[src/rtl/mem_arbiter_pkg.sv]
// Shared encodings for mem_arbiter: access sizes, FSM states, IO addresses.
package mem_arbiter_pkg;

  localparam logic [1:0] SZ_BYTE = 2'b00;
  localparam logic [1:0] SZ_HALF = 2'b01;
  localparam logic [1:0] SZ_WORD = 2'b10;

  localparam logic [31:0] IO_ADDR_UART = 32'h0003_0000;
  localparam logic [31:0] IO_ADDR_CLK  = 32'h0003_0004;

  typedef enum logic [1:0] {
    ST_IDLE    = 2'd0,
    ST_RD      = 2'd1,
    ST_WR      = 2'd2,
    ST_IO_WAIT = 2'd3
  } state_e;

  // Bytes moved by one access; the illegal encoding 2'b11 behaves as a word.
  function automatic logic [2:0] size_to_bytes(input logic [1:0] sz);
    case (sz)
      SZ_BYTE: return 3'd1;
      SZ_HALF: return 3'd2;
      SZ_WORD: return 3'd4;
      default: return 3'd4;
    endcase
  endfunction

endpackage

[src/rtl/mem_arbiter_rr_picker.sv]
// One-hot grant picker: first requester at or after the pointer wins.
// With MEM_ARBITER_FIXED_PRIO_EN defined the search always starts at
// channel 0 (lowest index wins) and the pointer is ignored.
module mem_arbiter_rr_picker #(
  parameter int NUM_CH = 2,
  parameter int PTR_W  = 1
) (
  input  logic [NUM_CH-1:0] req_i,
  input  logic [PTR_W-1:0]  ptr_i,
  output logic [NUM_CH-1:0] gnt_o,
  output logic [PTR_W-1:0]  gnt_idx_o
);

  logic [PTR_W-1:0] start;
  logic [PTR_W-1:0] cand;
  logic             found;

`ifdef MEM_ARBITER_FIXED_PRIO_EN
  logic unused_ptr;
  assign unused_ptr = ^ptr_i;
  assign start      = '0;
`else
  assign start      = ptr_i;
`endif

  // Rotating scan from the start channel; the first hit is granted.
  always_comb begin
    gnt_o     = '0;
    gnt_idx_o = '0;
    found     = 1'b0;
    cand      = '0;
    for (int k = 0; k < NUM_CH; k++) begin
      cand = PTR_W'((int'(start) + k) % NUM_CH);
      if (!found && req_i[cand]) begin
        gnt_o[cand] = 1'b1;
        gnt_idx_o   = cand;
        found       = 1'b1;
      end
    end
  end

endmodule

[src/rtl/mem_arbiter.sv]
// Multi-channel memory arbiter: serialises 1/2/4-byte requests onto a
// byte-wide RAM/UART bus, little-endian, with round-robin arbitration.
// Define MEM_ARBITER_FIXED_PRIO_EN for fixed lowest-index-wins priority.
module mem_arbiter
  import mem_arbiter_pkg::*;
#(
  parameter int         NUM_CH = 2,
  parameter int         ADDR_W = 32,
  parameter logic [1:0] IO_HI  = 2'b11
) (
  input  logic                           clk_in,
  input  logic                           rst_in,
  input  logic                           rdy_in,
  input  logic                           flush_in,
  input  logic [NUM_CH-1:0]              req_valid,
  input  logic [NUM_CH-1:0]              req_wr,
  input  logic [NUM_CH-1:0][1:0]         req_size,
  input  logic [NUM_CH-1:0][ADDR_W-1:0]  req_addr,
  input  logic [NUM_CH-1:0][31:0]        req_wdata,
  output logic [NUM_CH-1:0]              resp_done,
  output logic [31:0]                    resp_rdata,
  input  logic [7:0]                     mem_din,
  output logic [7:0]                     mem_dout,
  output logic [ADDR_W-1:0]              mem_a,
  output logic                           mem_wr,
  input  logic                           io_buffer_full
);

  localparam int PTR_W = (NUM_CH > 1) ? $clog2(NUM_CH) : 1;

  state_e                 state_q, state_d;
  logic [PTR_W-1:0]       rr_q, rr_d;
  logic [PTR_W-1:0]       ch_q, ch_d;
  logic [ADDR_W-1:0]      addr_q, addr_d;
  logic [3:0][7:0]        wdata_q, wdata_d;
  logic [2:0]             nb_q, nb_d;
  logic [2:0]             idx_q, idx_d;
  logic [3:0][7:0]        rbuf_q, rbuf_d;
  logic [NUM_CH-1:0]      done_q, done_d;
  logic [31:0]            rdata_q, rdata_d;
  logic [ADDR_W-1:0]      mem_a_q, mem_a_d;
  logic [7:0]             dout_q, dout_d;
  logic                   wr_q, wr_d;
  logic                   rdy_prev_q;

  logic [NUM_CH-1:0]      gnt;
  logic [PTR_W-1:0]       gnt_idx;
  logic [PTR_W-1:0]       rr_nxt;
  logic                   is_io;
  logic [2:0]             idx_nxt;

  mem_arbiter_rr_picker #(
    .NUM_CH (NUM_CH),
    .PTR_W  (PTR_W)
  ) u_pick (
    .req_i     (req_valid),
    .ptr_i     (rr_q),
    .gnt_o     (gnt),
    .gnt_idx_o (gnt_idx)
  );

  assign rr_nxt  = (gnt_idx == PTR_W'(NUM_CH - 1)) ? '0 : gnt_idx + PTR_W'(1);
  assign is_io   = (req_addr[gnt_idx][17:16] == IO_HI);
  assign idx_nxt = idx_q + 3'd1;

  // Next-state and bus-output decode for the IDLE/RD/WR/IO_WAIT machine.
  always_comb begin
    state_d = state_q;
    rr_d    = rr_q;
    ch_d    = ch_q;
    addr_d  = addr_q;
    wdata_d = wdata_q;
    nb_d    = nb_q;
    idx_d   = idx_q;
    rbuf_d  = rbuf_q;
    done_d  = '0;
    rdata_d = rdata_q;
    mem_a_d = mem_a_q;
    dout_d  = dout_q;
    wr_d    = wr_q;
    case (state_q)
      ST_IDLE: begin
        // A flush on this edge suppresses any new grant.
        if (|gnt && !flush_in) begin
          ch_d    = gnt_idx;
          rr_d    = rr_nxt;
          addr_d  = req_addr[gnt_idx];
          wdata_d = req_wdata[gnt_idx];
          nb_d    = size_to_bytes(req_size[gnt_idx]);
          idx_d   = '0;
          rbuf_d  = '0;
          mem_a_d = req_addr[gnt_idx];
          dout_d  = req_wdata[gnt_idx][7:0];
          if (!req_wr[gnt_idx]) begin
            state_d = ST_RD;
            wr_d    = 1'b0;
          end else if (is_io && io_buffer_full) begin
            state_d = ST_IO_WAIT;
            wr_d    = 1'b0;
          end else begin
            state_d = ST_WR;
            wr_d    = 1'b1;
          end
        end
      end
      ST_IO_WAIT: begin
        if (!io_buffer_full) begin
          state_d = ST_WR;
          wr_d    = 1'b1;
          idx_d   = '0;
          mem_a_d = addr_q;
          dout_d  = wdata_q[0];
        end
      end
      ST_WR: begin
        // The byte on the bus is written at this edge; advance or finish.
        if (idx_q == nb_q - 3'd1) begin
          wr_d         = 1'b0;
          done_d[ch_q] = 1'b1;
          state_d      = ST_IDLE;
        end else begin
          idx_d   = idx_nxt;
          mem_a_d = addr_q + ADDR_W'(idx_nxt);
          dout_d  = wdata_q[idx_nxt[1:0]];
        end
      end
      ST_RD: begin
        if (flush_in) begin
          state_d = ST_IDLE;
        end else if (idx_q == nb_q) begin
          done_d[ch_q] = 1'b1;
          rdata_d      = rbuf_q;
          state_d      = ST_IDLE;
        end else if (!rdy_prev_q) begin
          // First edge after a pause: the held byte may be stale, fetch it again.
          mem_a_d = addr_q + ADDR_W'(idx_q);
        end else begin
          rbuf_d[idx_q[1:0]] = mem_din;
          idx_d              = idx_nxt;
          if (idx_nxt != nb_q) mem_a_d = addr_q + ADDR_W'(idx_nxt);
        end
      end
      default: state_d = ST_IDLE;
    endcase
  end

  // State registers; everything holds while rdy_in is low.
  always_ff @(posedge clk_in or posedge rst_in) begin
    if (rst_in) begin
      state_q <= ST_IDLE;
      rr_q    <= '0;
      ch_q    <= '0;
      addr_q  <= '0;
      wdata_q <= '0;
      nb_q    <= 3'd1;
      idx_q   <= '0;
      rbuf_q  <= '0;
      done_q  <= '0;
      rdata_q <= '0;
      mem_a_q <= '0;
      dout_q  <= '0;
      wr_q    <= 1'b0;
    end else if (rdy_in) begin
      state_q <= state_d;
      rr_q    <= rr_d;
      ch_q    <= ch_d;
      addr_q  <= addr_d;
      wdata_q <= wdata_d;
      nb_q    <= nb_d;
      idx_q   <= idx_d;
      rbuf_q  <= rbuf_d;
      done_q  <= done_d;
      rdata_q <= rdata_d;
      mem_a_q <= mem_a_d;
      dout_q  <= dout_d;
      wr_q    <= wr_d;
    end
  end

  // Remembers whether the previous edge was a paused one.
  always_ff @(posedge clk_in or posedge rst_in) begin
    if (rst_in) rdy_prev_q <= 1'b1;
    else        rdy_prev_q <= rdy_in;
  end

  assign resp_done  = done_q;
  assign resp_rdata = rdata_q;
  assign mem_a      = mem_a_q;
  assign mem_dout   = dout_q;
  // Gated so a byte held across a pause is written exactly once.
  assign mem_wr     = wr_q & rdy_in;

endmodule

[config.mk]
export PLATFORM = ihp-sg13g2
export DESIGN_NAME = mem_arbiter
export DESIGN_NICKNAME = d
export VERILOG_FILES = /design/src/rtl/mem_arbiter_pkg.sv /design/src/rtl/mem_arbiter_rr_picker.sv /design/src/rtl/mem_arbiter.sv
export SDC_FILE = /design/constraint.sdc
export NUM_CORES = 1
export LEC_CHECK = 0
export BUFFER_PORTS_ARGS = -buffer_cell sg13g2_buf_4
export CORE_MARGIN = 20
export CORE_UTILIZATION = 51
export CTS_CLUSTER_DIAMETER = 60
export DETAILED_ROUTE_END_ITERATION = 8
export PLACE_DENSITY = 0.78
export SLEW_MARGIN = 10
export SYNTH_ARGS = -nofsm -noshare
export SYNTH_HDL_FRONTEND = slang
export SYNTH_HIERARCHICAL = 1
export SYNTH_SLANG_ARGS = --single-unit
[constraint.sdc]
create_clock -name clk_in -period 3.5 [get_ports clk_in]
set_input_delay 0.35 -clock clk_in [delete_from_list [all_inputs] [get_ports clk_in]]
set_output_delay 0.35 -clock clk_in [all_outputs]
set_load 0.005 [all_outputs]
# After elaboration in Yosys (flattened, before gate mapping)
# Index checks and enable logic that the tools add are counted.
[word_totals] reg_bits=182 inputBits=149 output_inout_bits=75 elab_cells=150
[op_classes] addsub=6 n_lt_le_gt_ge=10 n_eq_ne=17 mux=72 n_bitwise=3 n_reduce_logical=22
[op_table] cell="32-bit two-way mux" n=15
[op_table] cell="32-bit case mux with 4 select lines" n=1
[op_table] cell="32-bit by 3-bit adder with 32-bit output" n=2
[op_table] cell="32-bit case mux with 2 select lines" n=1
[op_table] cell="8-bit two-way mux" n=5
[op_table] cell="32-bit bitwise mux" n=1
[op_table] cell="2-bit two-way mux" n=13
[op_table] cell="8-bit case mux with 3 select lines" n=1
[op_table] cell="1-bit two-way mux" n=19
[op_table] cell="3-bit two-way mux" n=6
[op_table] cell="8-bit binary-select mux with 2-bit select" n=1
[op_table] cell="8-bit demux with 2-bit select" n=1
[op_table] cell="5-bit AND reduction" n=3
[op_table] cell="2-bit inequality test, second input constant" n=7
[op_table] cell="7-bit AND reduction" n=2
[op_table] cell="3-bit case mux with 4 select lines" n=1
[op_table] cell="1-bit by 2-bit < comparator with 1-bit output, second input constant" n=4
[op_table] cell="2-bit case mux with 4 select lines" n=1
[op_table] cell="1-bit logical AND" n=7
[op_table] cell="2-bit == test, second input constant" n=3
[op_table] cell="3-bit == test" n=2
[op_table] cell="2-bit by 3-bit < comparator with 1-bit output, second input constant" n=2
[op_table] cell="3-bit inequality test, second input constant" n=2
[op_table] cell="3-bit case mux with 2 select lines" n=1
[op_table] cell="21 further kinds" n=29

# Depth between registers and ports, before layout
# Gate-level depths: netlist of run 1.
[logic_depth] word_depth=14 mapped_depth=13 depth_no_buf=9

# By module
# The synthesis of run 1 kept the hierarchy.
[modules_own_cells] mod="mem_arbiter" instances=1 cells_per_inst=1149 area_each_um2=18896.9 seq_area_each_um2=8916.0
[modules_own_cells] mod="mem_arbiter_rr_picker" instances=1 cells_per_inst=5 area_each_um2=39.9 seq_area_each_um2=0.0

# Least setup slack after synthesis of run 1
# No wires, ideal clock.
[synth_path] kind="input to register" from="input port req_valid[0]" to="register mem_a_q[10] (netlist: mem_a[10])" setup_time_ns=0.122 t_arrival_ns=1.475 required_time_ns=3.378 path_slack_ns=1.903 stages=12 n_path_buf=4 cell_sequence="nand2b_1 > and2_1 > buf_1 > nor2_1 > o21ai_1 > nand2_1 > a221oi_1 > buf_2 > and3_1 > buf_4 > buf_4 > mux2_1"
[synth_via] elab_chain_len=10 elab_cells_between_ends=20 cone_classes="eq/ne: 1; mux: 13; bitwise: 1; reduce/logical: 5"
[synth_lines] element="from (decl)" line_no="mem_arbiter.sv:15" rtl="input logic [NUM_CH-1:0] req_valid,"
[synth_lines] element="1-bit two-way mux (implied by the code) (2 in series)" line_no="mem_arbiter_rr_picker.sv:34" rtl="if (!found && req_i[cand]) begin"
[synth_lines] element="1-bit two-way mux" line_no="mem_arbiter_rr_picker.sv:34"
[synth_lines] element="1-bit logical NOT" line_no="mem_arbiter_rr_picker.sv:34"
[synth_lines] element="1-bit logical AND" line_no="mem_arbiter_rr_picker.sv:34"
[synth_lines] element="1-bit two-way mux (*)" line_no="mem_arbiter_rr_picker.sv:34"
[synth_lines] element="named net gnt_idx" line_no="mem_arbiter.sv:47" rtl="logic [PTR_W-1:0] gnt_idx;"
[synth_lines] element="32-bit two-way mux (implied by the code) (*) (2 in series)" line_no="mem_arbiter.sv:92" rtl="mem_a_d = req_addr[gnt_idx];"
[synth_lines] element="32-bit two-way mux (*)" line_no="mem_arbiter.sv:84" rtl="if (|gnt && !flush_in) begin"
[synth_lines] element="32-bit case mux with 4 select lines (*)" line_no="mem_arbiter.sv:81" rtl="case (state_q)"
[synth_lines] element="to (signal assigned)" line_no="mem_arbiter.sv:174" rtl="mem_a_q <= mem_a_d;"
[synth_lines] element="to (decl)" line_no="mem_arbiter.sv:41" rtl="logic [ADDR_W-1:0] mem_a_q, mem_a_d;"
# Mark *: on every way through the listed nets, which the timed path passes. The rest lies on a longest branch. The select of a mux whose other input is x is not followed.
# A chain may end at the register's enable or synchronous reset.

# Worst setup path in the final report of run 1
[layout_path] from="register idx_q[2]" to="register mem_a_q[11] (netlist: mem_a[11])"
[layout_via] elab_chain_len=7 elab_cells_between_ends=16 cone_classes="add/sub: 3; eq/ne: 6; mux: 6; reduce/logical: 1"
[layout_lines] element="from (decl)" line_no="mem_arbiter.sv:37" rtl="logic [2:0] idx_q, idx_d;"
[layout_lines] element="from (signal assigned)" line_no="mem_arbiter.sv:170" rtl="idx_q <= idx_d;"
[layout_lines] element="3-bit by 1-bit adder with 3-bit output" line_no="mem_arbiter.sv:64" rtl="assign idx_nxt = idx_q + 3'd1;"
[layout_lines] element="32-bit by 3-bit adder with 32-bit output" line_no="mem_arbiter.sv:123, mem_arbiter.sv:140"
[layout_lines] element="32-bit two-way mux" line_no="mem_arbiter.sv:140" rtl="if (idx_nxt != nb_q) mem_a_d = addr_q + ADDR_W'(idx_nxt);"
[layout_lines] element="32-bit two-way mux" line_no="mem_arbiter.sv:134" rtl="end else if (!rdy_prev_q) begin"
[layout_lines] element="32-bit two-way mux" line_no="mem_arbiter.sv:130" rtl="end else if (idx_q == nb_q) begin"
[layout_lines] element="32-bit two-way mux" line_no="mem_arbiter.sv:128" rtl="if (flush_in) begin"
[layout_lines] element="32-bit case mux with 4 select lines" line_no="mem_arbiter.sv:81"
# Several ways; a longest one is shown, not always the timed one. The select of a mux whose other input is x is not followed.

==> run metrics, run 1 <==
normalized max-slew margin=0.822; total die area=~54000 um2; CTS sink count=182; mux cell area share after synthesis=0.102; CP Data Arrival Time=2440 ps; Fillers=around 1800; routed vias/inst=6.62; post-synthesis simple-gate area fraction=0.166; Detailed Route WL=approximately 46 mm; largest net degree at the start of global routing=17; Slew @ Worst Pin=446 ps; H-tree depth=5; period utilization=0.628; Compound-Gate Fraction of Synth Area=0.171; number of DRC markers in iteration 0=696; gate count of the mapped netlist=1154; global-route wire length before repair=69.9 mm; CTS Buffer Depth=3; ys flop type=dfrbpq_1; post_cts resized=0; # Taps=0; vias in the first global route=~9700; DRT antenna net count=0; violations in the final reports=max-fanout violations; max-fanout violation count=1; Switch Pwr=0.00272 W; Placed Cells incl. Taps=1394; status=finished with violations; Power Dens Cells=around 390 nW/um2; setup TNS=0 ps; Buf/Inv on CP=3; CTS Hold Buffers Added=0; critical path's slowest cell=a221oi_1; crit-path cells=xnor2_1 -> mux2_1 -> o21ai_1 -> a221oi_1 -> nand3_1 -> buf_1 -> buf_1 -> buf_1 -> nand2_1 -> o21ai_1; Final Total Pwr=around 0.009 W; CTS tree=done; Setup Buffers After CTS=0; Port Buffers=223; Metal4 Wirelength=1.85 mm; initial antenna violation count=0; hpwl dp=between 30 and 40 mm; power share of the clock group=0.220; switch share=0.293; die width=about 230 um; Metal3 wire len=about 21 mm; global route overflow=0; Hold Crit Class=primary input to flip-flop; Seq pwr share=0.469; register area=8920 um2; Inserted Diodes=0; P_int=0.00656 W; critical path class=flip-flop to flip-flop; Setup crit start kind=flip-flop; post-route Metal2 wirelength=~22 mm; most used cell, CP=buf_1; Combinational Power Share=0.312; largest family of logic cells by synthesized area=compound AO/OA/AOI/OAI gates; Fmax=455 MHz; post-synth design cell area=18900 um2; total number of vias=9616; Worst Setup End Kind=flip-flop; Avg Cell Area, Syn=16.4 um2; Seq/Total Area, Yosys=0.471; crit path max fanout=8; DRC errors left=0; Area after DPL=22000 um2; Design Area, Final=between 20000 and 25000 um2; Num CTS Buffers=49; Core Region=36400 um2; die span in y=233 um; Synth warnings=4; Seq cells post-synth=about 180; fraction of layout cells with a size suffix above 1=0.191; synth unique cells=32; worst skew pair latency=370 ps; area share of xor/xnor cells in the synthesized design=0.0222; Row Count=50; Post-Syn Nets=1303; Global Route Usage Sum=0.111; total of max-cap violations=0; Tmin final=~2200 ps; CP top delay family=compound AO/OA/AOI/OAI gates; Nets=approximately 1600; clk slew on worst S/H paths=30 ps; commonest non-fill, non-tap cells in the layout=buf_4, dfrbpq_1, o21ai_1; most common cell after layout, fill and taps aside=buf_4; VDD IR max=0.00983 V; initial core utilization=0.521; RSZ-0062 raised after global routing=false; mean routed wirelength per cell=31.3 um; # setup viols final=0; RePlAce Congestion=0.597; Top Ports=224; clk_skew=12.6 ps; Worst path max stage delay=390 ps; Slew Viols, Final=0; non-filler cells, final=1453; Layout area overhead=24.6%; 1st-pass router iterations=5; Critical Path RT=3740 ps; Multi-input gate area=8730 um2; Fin. Hold Viols=0; Leak=983 nW; Root Driver=buf_8
final timing paths:
path / startpoint / end / slack [ps] / cells past startpoint
setup reg to reg: idx_q[2] / mem_a[11] / 1300 / 10
min in group asynchronous: rst_in / resp_rdata[0] / 380 / 3
max in group asynchronous: rst_in / mem_a[20] / 2320 / 6
setup / recovery: idx_q[2] / mem_a[11] / 1300 / 10
hold reg to reg: ch_q / resp_done[0] / 280 / 1
hold / removal: mem_din[6] / rbuf_q[14] / 180 / 2
per-stage QoR:
| step | utilization | setup WS, ps | hold slack [ps] |
|---|---|---|---|
| CTS | 0.649 | 1300 | 144 |
| global route | 0.649 | 1040 | 128 |
| floorplan | - | 1370 | 258 |
| finish | 0.649 | 1300 | 177 |
| detailed placement | 0.606 | 1120 | 278 |
| global placement | 0.606 | 1230 | 272 |
worst register-to-register path: stages (launching register included):
cell and delay, ps:
dfrbpq_1 270, xnor2_1 180, mux2_1 150, o21ai_1 100, a221oi_1 390, nand3_1 340, buf_1 190, buf_1 150
buf_1 160, nand2_1 80, o21ai_1 50
layout make-up:
class | instances | share of cell area
clock buffer | 49 | 0.0638
clock inverter | 10 | 0.00231
inverter | 39 | 0.00907
multi-input combinational | 821 | 0.370
sequential | 182 | 0.378
timing repair buffer | 352 | 0.177
synth_stat cells (8+ instances only):
cell type,number,share of area
inv_1,39,0.011
buf_4,15,0.011
o21ai_1,142,0.068
a21o_1,26,0.017
buf_1,69,0.026
a21oi_1,79,0.038
a22oi_1,50,0.029
xor2_1,12,0.0092
nor2_1,57,0.022
and2_1,15,0.0072
mux2_1,106,0.10
nand2b_1,15,0.0072
nand3_1,35,0.017
nand2_1,116,0.044
buf_2,22,0.011
a221oi_1,25,0.019
nand4_1,24,0.014
nor4_1,9,0.0052
nor3_1,8,0.0038
xnor2_1,17,0.013
dfrbpq_1,182,0.47
nor2b_1,57,0.027
registers in the layout, indices dropped and copies added (netlist names):
register	flops
resp_done	2
ch_q	1
resp_rdata	32
mem_dout	8
rr_q	1
state_q	2
addr_q	32
wdata_q	32
wr_q	1
rbuf_q	32
rdy_prev_q	1
nb_q	3
mem_a	32
idx_q	3
cell families (layout without fill, tap and decap cells):
kind of cell    count (synthesis)  count (layout)
compound gates                322             322
xor+xnor                       29              29
buf+inv                       151             450
flops                         182             182
simple gates                  364             364
mux                           106             106
metal layers:
| layer | global-route usage | vias up | share of wire |
|---|---|---|---|
| Metal3 | 0.186 | 385 | 0.47 |
| Metal4 | 0.000402 | 10 | 0.041 |
| Metal1 | - | 4794 | - |
| Metal2 | 0.266 | 4427 | 0.49 |
| Metal5 | 0 | - | 0.0031 |
power by group through the flow:
stage	Clock, W	Combinational [W]	Sequential, W
global route	0.00214	0.00318	0.00441
finish	0.00204	0.00289	0.00435
global placement	0	0.00278	0.00434
CTS	0.00205	0.00287	0.00434
floorplan	0	0.00205	0.00416
detailed placement	0	0.00285	0.00436
Power figures use the tool's default switching activity.
==> run 2, diff against run 1 <==
--- a/config.mk
+++ b/config.mk
@@ -5,12 +5,13 @@
 export SDC_FILE = /design/constraint.sdc
 export NUM_CORES = 1
 export LEC_CHECK = 0
+export ABC_AREA = 1
 export BUFFER_PORTS_ARGS = -buffer_cell sg13g2_buf_4
 export CORE_MARGIN = 20
-export CORE_UTILIZATION = 51
+export CORE_UTILIZATION = 56
 export CTS_CLUSTER_DIAMETER = 60
 export DETAILED_ROUTE_END_ITERATION = 8
-export PLACE_DENSITY = 0.78
+export PLACE_DENSITY = 0.82
 export SLEW_MARGIN = 10
 export SYNTH_ARGS = -nofsm -noshare
 export SYNTH_HDL_FRONTEND = slang
==> constraint.sdc (replaced) <==
create_clock -name clk_in -period 2.2 [get_ports clk_in]
set_input_delay 0.22 -clock clk_in [delete_from_list [all_inputs] [get_ports clk_in]]
set_output_delay 0.22 -clock clk_in [all_outputs]
set_load 0.005 [all_outputs]
==> run metrics, run 2 <==
status=finished with violations (unchanged); violations in the final reports=max-fanout violations (unchanged); Port Buffers=223 (unchanged); fraction of layout cells with a size suffix above 1=0.202 (was 0.191); Synth top area share=0.494 (was 0.471); Power Dens Cells=593 nW/um2 (was 393 nW/um2); Critical Path RT=2450 ps (was 3740 ps); CTS Hold Buffers Added=0 (unchanged); Nets=1638 (was 1594); Fmax=486 MHz (was 455 MHz); Multi-input gate area=7900 um2 (was 8730 um2); # setup viols final=0 (unchanged); critical path class=flip-flop to flip-flop (unchanged); synth unique cells=31 (was 32); Leak=687 nW (was 983 nW); RePlAce Congestion=0.578 (was 0.597); Num CTS Buffers=49 (unchanged); Post-Syn Nets=1326 (was 1303); routed vias/inst=6.37 (was 6.62); Synth warnings=4 (unchanged); most area-hungry cell type in the Yosys netlist=dfrbpq_1 (unchanged); Fillers=1353 (was 1773); # Taps=0 (unchanged); Layout area overhead=28.1% (was 24.6%); CTS sink count=182 (unchanged); die width=219 um (was 233 um); most common cell after layout, fill and taps aside=buf_4 (unchanged); largest net degree at the start of global routing=17 (unchanged); setup TNS=0 ps (unchanged); ys flop type=dfrbpq_1 (unchanged); commonest non-fill, non-tap cells in the layout=buf_4, nand2_1, dfrbpq_1 (was buf_4, dfrbpq_1, o21ai_1); normalized max-slew margin=0.818 (was 0.822); Inserted Diodes=0 (unchanged); Setup crit start kind=flip-flop (unchanged); total of max-cap violations=0 (unchanged); final core occ=0.742 (was 0.649); Avg Cell Area, Syn=15.3 um2 (was 16.4 um2); global-route wire length before repair=68.6 mm (was 69.9 mm); Final Total Pwr=0.0137 W (was 0.00928 W); most frequent cell after synthesis=nand2_1 (was dfrbpq_1); hpwl dp=34.9 mm (was 36.3 mm); Core Region=31100 um2 (was 36400 um2); Fin. Hold Viols=0 (unchanged); mean routed wirelength per cell=30.3 um (was 31.3 um); Seq cells post-synth=182 (unchanged); Top Ports=224 (unchanged); period utilization=0.936 (was 0.628); clk_skew=8.57 ps (was 12.6 ps); Detailed Route WL=45.4 mm (was 45.5 mm); Slew @ Worst Pin=455 ps (was 446 ps); Row Count=46 (was 50); total die area=48200 um2 (was 54200 um2); Root Driver=buf_8 (unchanged); Global Route Usage Sum=0.123 (was 0.111); Seq/Total Area, Yosys=0.494 (was 0.471); post-synth design cell area=18000 um2 (was 18900 um2); Fin Hold WS=25.2 ps (was 177 ps); Synth top cells by count=nand2_1, dfrbpq_1, o21ai_1 (was dfrbpq_1, o21ai_1, nand2_1); Hold Crit Class=primary input to flip-flop (unchanged); die span in y=219 um (was 233 um); DRT antenna net count=0 (unchanged); initial antenna violation count=0 (unchanged); initial core utilization=0.579 (was 0.521); worst skew pair latency=380 ps (was 370 ps); DRC errors left=0 (unchanged); CP Data Arrival Time=2310 ps (was 2440 ps); global route overflow=0 (unchanged); clk slew on worst S/H paths=30 ps (about the same); Worst Setup End Kind=flip-flop (unchanged); gate count of the mapped netlist=1177 (was 1154); crit path max fanout=8 (unchanged); Design Area, Final=23100 um2 (was 23600 um2); Tmin final=2060 ps (was 2200 ps); number of DRC markers in iteration 0=585 (was 696); Area after DPL=21500 um2 (was 22000 um2); 1st-pass router iterations=4 (was 5); H-tree depth=5 (unchanged); ranking of synthesized cells by area=dfrbpq_1, mux2_1, nand2_1, o21ai_1, inv_1 (was dfrbpq_1, mux2_1, o21ai_1, nand2_1, a21oi_1); RSZ-0062 raised after global routing=false (unchanged); vias in the first global route=9711 (was 9679); Slew Viols, Final=0 (unchanged); max-fanout violation count=1 (unchanged); register area=8920 um2 (unchanged); CTS Buffer Depth=3 (unchanged); VDD IR max=0.0143 V (was 0.00983 V); total number of vias=9533 (was 9616); CTS tree=done (unchanged)
## run 2: cell types whose count changed in the layout (fill, tap and decap cells not counted), sizes merged, moves of 21 or more
| cell | previous run | this run |
|---|---|---|
| inv | 49 | 138 |
| nand2 | 117 | 202 |
| nor2b | 57 | 8 |
| nand3 | 35 | 67 |
| nor2 | 57 | 88 |
| nor3 | 9 | 39 |
| buf | 401 | 375 |
| a21o | 26 | 4 |
| mux2 | 106 | 85 |
## run 2: routing by layer
| layer | vias to the layer above | global-route usage | wire, um |
|---|---|---|---|
| Metal3 | 345 | 0.205 | 21100 |
| Metal1 | 4748 | - | - |
| Metal4 | 11 | 0.000916 | 2090 |
| Metal5 | - | 0 | 66 |
| Metal2 | 4429 | 0.297 | 22100 |
## run 2: cells by family (layout without fill, tap and decap cells)
family,after synthesis,in the layout,synth area share
mux,85,85,0.0855
flops,182,182,0.494
buf+inv,193,513,0.0684
xor+xnor,15,15,0.0121
compound gates,257,257,0.139
simple gates,445,445,0.201
## run 2: area by class of cell
| type | count | area share |
|---|---|---|
| Clock buffer | 49 | 0.0651 |
| Sequential cell | 182 | 0.386 |
| Clock inverter | 10 | 0.00235 |
| Multi-Input combinational cell | 802 | 0.342 |
| Timing Repair Buffer | 326 | 0.175 |
| Inverter | 128 | 0.0305 |
## run 2: final timing paths
path / cells after the start / slack (ps) / from / endpoint
setup reg to reg: 12 / 140 / idx_q[0] / mem_a[19]
hold reg to reg: 2 / 290 / rbuf_q[9] / rbuf_q[9]
hold / removal: 3 / 30 / req_wdata[16] / wdata_q[16]
max in group asynchronous: 5 / 1250 / rst_in / rbuf_q[20]
setup / recovery: 12 / 140 / idx_q[0] / mem_a[19]
min in group asynchronous: 3 / 270 / rst_in / mem_a[2]
## run 2: report_power, final
group          switching, W  internal [W]  total [W]
Clock               0.00109       0.00217    0.00326
Sequential         0.000581       0.00609    0.00667
Combinational       0.00214       0.00163    0.00378
Total               0.00382       0.00990     0.0137
## run 2: what timing repair did
action                                 4_1_cts  5_1_grt
setup buffers                                0        1
endpoints found under the hold margin        0        0
gates resized for setup                      0        1
setup endpoints to repair                    0       33
## run 2: through the flow
| step | setup slack (ps) | cells |
|---|---|---|
| global route | 22.0 | 1497 |
| detailed placement | 136 | 1437 |
| global placement | 218 | 1437 |
| finish | 141 | 1497 |
| CTS | 104 | 1496 |
| floorplan | 201 | 1177 |
## run 2: critical path: stages (launching register included)
cell and delay, ps:
dfrbpq_1 260, nand2_2 140, xnor2_1 160, nor2_2 90, a21oi_2 90, nor3_2 270, nand2_1 120, nor2_1 230
inv_1 130, nor3_1 130, nor3_1 60, nor3_1 180, a21oi_1 60
==> run 3, diff against run 2 <==
--- a/config.mk
+++ b/config.mk
@@ -8,10 +8,11 @@
 export ABC_AREA = 1
 export BUFFER_PORTS_ARGS = -buffer_cell sg13g2_buf_4
 export CORE_MARGIN = 20
-export CORE_UTILIZATION = 56
+export CORE_UTILIZATION = 60
 export CTS_CLUSTER_DIAMETER = 60
+export CTS_CLUSTER_SIZE = 6
 export DETAILED_ROUTE_END_ITERATION = 8
-export PLACE_DENSITY = 0.82
+export PLACE_DENSITY = 0.87
 export SLEW_MARGIN = 10
 export SYNTH_ARGS = -nofsm -noshare
 export SYNTH_HDL_FRONTEND = slang
==> constraint.sdc (replaced) <==
create_clock -name clk_in -period 2.5 [get_ports clk_in]
set_input_delay 0.25 -clock clk_in [delete_from_list [all_inputs] [get_ports clk_in]]
set_output_delay 0.25 -clock clk_in [all_outputs]
set_load 0.005 [all_outputs]
==> run metrics, run 3 (synthesis results as in run 2) <==
Worst Hold End=wdata_q[17] (was wdata_q[16]); worst skew pair latency=370 ps (was 380 ps); Setup Buffers After CTS=0 (unchanged); most used cell, CP=a21oi_2 (was nor3_1); total of max-cap violations=0 (unchanged); Worst Setup End Kind=flip-flop (unchanged); Core Region=29400 um2 (was 31100 um2); fin worst setup slack=317 ps (was 141 ps); # setup viols final=0 (unchanged); Hold Crit Class=primary input to flip-flop (unchanged); Power Dens Cells=524 nW/um2 (was 593 nW/um2); die span in y=213 um (was 219 um); CTS tree=done (unchanged); beginning of the worst hold path=req_wdata[17] (was req_wdata[16]); commonest non-fill, non-tap cells in the layout=buf_4, nand2_1, dfrbpq_1 (unchanged); Layout area overhead=27.5% (was 28.1%); clk slew on worst S/H paths=30 ps (about the same); die width=213 um (was 219 um); Leak=592 nW (was 687 nW); 1st-pass router iterations=5 (was 4); Top Ports=224 (unchanged); # Taps=0 (unchanged); Fin. Hold Viols=0 (unchanged); CTS sink count=182 (unchanged); Fmax=458 MHz (was 486 MHz); normalized max-slew margin=0.812 (was 0.818); Root Driver=buf_8 (unchanged); H-tree depth=5 (unchanged); violations in the final reports=max-fanout violations (unchanged); vias in the first global route=9678 (was 9711); Num CTS Buffers=49 (unchanged); DRC errors left=0 (unchanged); crit-path cells=buf_1 -> nand2_2 -> xnor2_1 -> nor2_2 -> a21oi_2 -> nor3_2 -> nand4_1 -> nor3_2 -> nand3_1 -> nand2_1 -> a21oi_2 -> a21oi_2 (was nand2_2 -> xnor2_1 -> nor2_2 -> a21oi_2 -> nor3_2 -> nand2_1 -> nor2_1 -> inv_1 -> nor3_1 -> nor3_1 -> nor3_1 -> a21oi_1); CP Data Arrival Time=2430 ps (was 2310 ps); critical path class=flip-flop to flip-flop (unchanged); global route overflow=0 (unchanged); Tmin final=2180 ps (was 2060 ps); total die area=45500 um2 (was 48200 um2); critical path's slowest cell=nand4_1 (was nor3_2); routed vias/inst=6.48 (was 6.37); total number of vias=9651 (was 9533); Row Count=45 (was 46); crit path max fanout=7 (was 8); Worst R2R Path Depth=12 (unchanged); Metal4 Wirelength=2.45 mm (was 2.09 mm); setup TNS=0 ps (unchanged); worst reg2reg path endpoint=mem_a[30] (was mem_a[19]); most common cell after layout, fill and taps aside=buf_4 (unchanged); Setup crit start kind=flip-flop (unchanged); clk_skew=7.85 ps (was 8.57 ps); RePlAce Congestion=0.590 (was 0.578); Place WS=426 ps (was 136 ps); CTS Hold Buffers Added=0 (unchanged); global-route wire length before repair=69.5 mm (was 68.6 mm); RR Startpoint=idx_q[1] (was idx_q[0]); post_cts resized=0 (unchanged); initial core utilization=0.614 (was 0.579); hpwl dp=34.7 mm (was 34.9 mm); initial antenna violation count=0 (unchanged); CTS Buffer Depth=3 (unchanged); max-fanout violation count=1 (unchanged); Slew @ Worst Pin=472 ps (was 455 ps); Critical Path RT=2750 ps (was 2450 ps); RSZ-0062 raised after global routing=false (unchanged); status=finished with violations (unchanged); Inserted Diodes=0 (unchanged); CP top delay family=simple AND/OR/NAND/NOR gates (unchanged); Detailed Route WL=45.8 mm (was 45.4 mm); number of DRC markers in iteration 0=617 (was 585); VDD IR max=0.00933 V (was 0.0143 V); largest net degree at the start of global routing=17 (unchanged); DRT antenna net count=0 (unchanged); Port Buffers=223 (unchanged); hold path cells=3 (unchanged); Buf/Inv on CP=1 (unchanged); mean routed wirelength per cell=30.8 um (was 30.3 um); period utilization=0.873 (was 0.936); fraction of layout cells with a size suffix above 1=0.195 (was 0.202); flop2flop setup slack=320 ps (was 140 ps); Worst path max stage delay=410 ps (was 270 ps); Metal3 wire len=20.5 mm (was 21.1 mm); Nets=1630 (was 1638); Slew Viols, Final=0 (unchanged); Global Route Usage Sum=0.133 (was 0.123); post-route Metal2 wirelength=22.7 mm (was 22.1 mm)
-- run 3: cell type report --
cell class                      instances  area [um2]
Clock buffer                           49        1500
Clock inverter                         10        54.4
Multi-Input combinational cell        802        7890
Inverter                              128         706
Sequential cell                       182        8920
Fill cell                            1161        6400
Timing Repair Buffer                  318        3930
-- run 3: where the power goes --
| group | internal (W) | total (W) | switching [W] |
|---|---|---|---|
| registers | 0.00536 | 0.00589 | 0.000527 |
| logic | 0.00142 | 0.00331 | 0.00189 |
| clock network | 0.00191 | 0.00286 | 0.000951 |
-- run 3: layer usage --
layer / vias up / global-route usage / part of all wire
Metal3: 426 / 0.210 / 0.45
Metal2: 4468 / 0.331 / 0.49
Metal1: 4736 / - / -
Metal4: 21 / 0.00383 / 0.053
Metal5: - / 0.000231 / 0.0033
-- run 3: worst max-delay path by stage --
stage	startpoint	to	cells after the start
after floorplan	rst_in	addr_q[0]	1
after global placement	idx_q[1]	mem_a[30]	12
after detailed placement	idx_q[1]	mem_a[30]	12
after CTS	idx_q[1]	mem_a[30]	12
after global routing	idx_q[1]	mem_a[30]	12
final	idx_q[1]	mem_a[30]	12
-- run 3: metrics by stage --
step	utilization	instances	total power [W]	hold WS [ps]	cell area [um2]
floorplan	-	1177	0.00780	268	18000
global route	0.782	1489	0.0126	29.5	23000
global placement	0.729	1430	0.00899	279	21400
finish	0.782	1489	0.0121	54.0	23000
detailed placement	0.729	1430	0.00911	283	21400
CTS	0.782	1489	0.0120	33.1	23000
-- run 3: tightest hold or removal path: cells and delay by family --
family                 cells  cell delay, ps
AOI/OAI and AO/OA          1              50
buffers and inverters      2              90
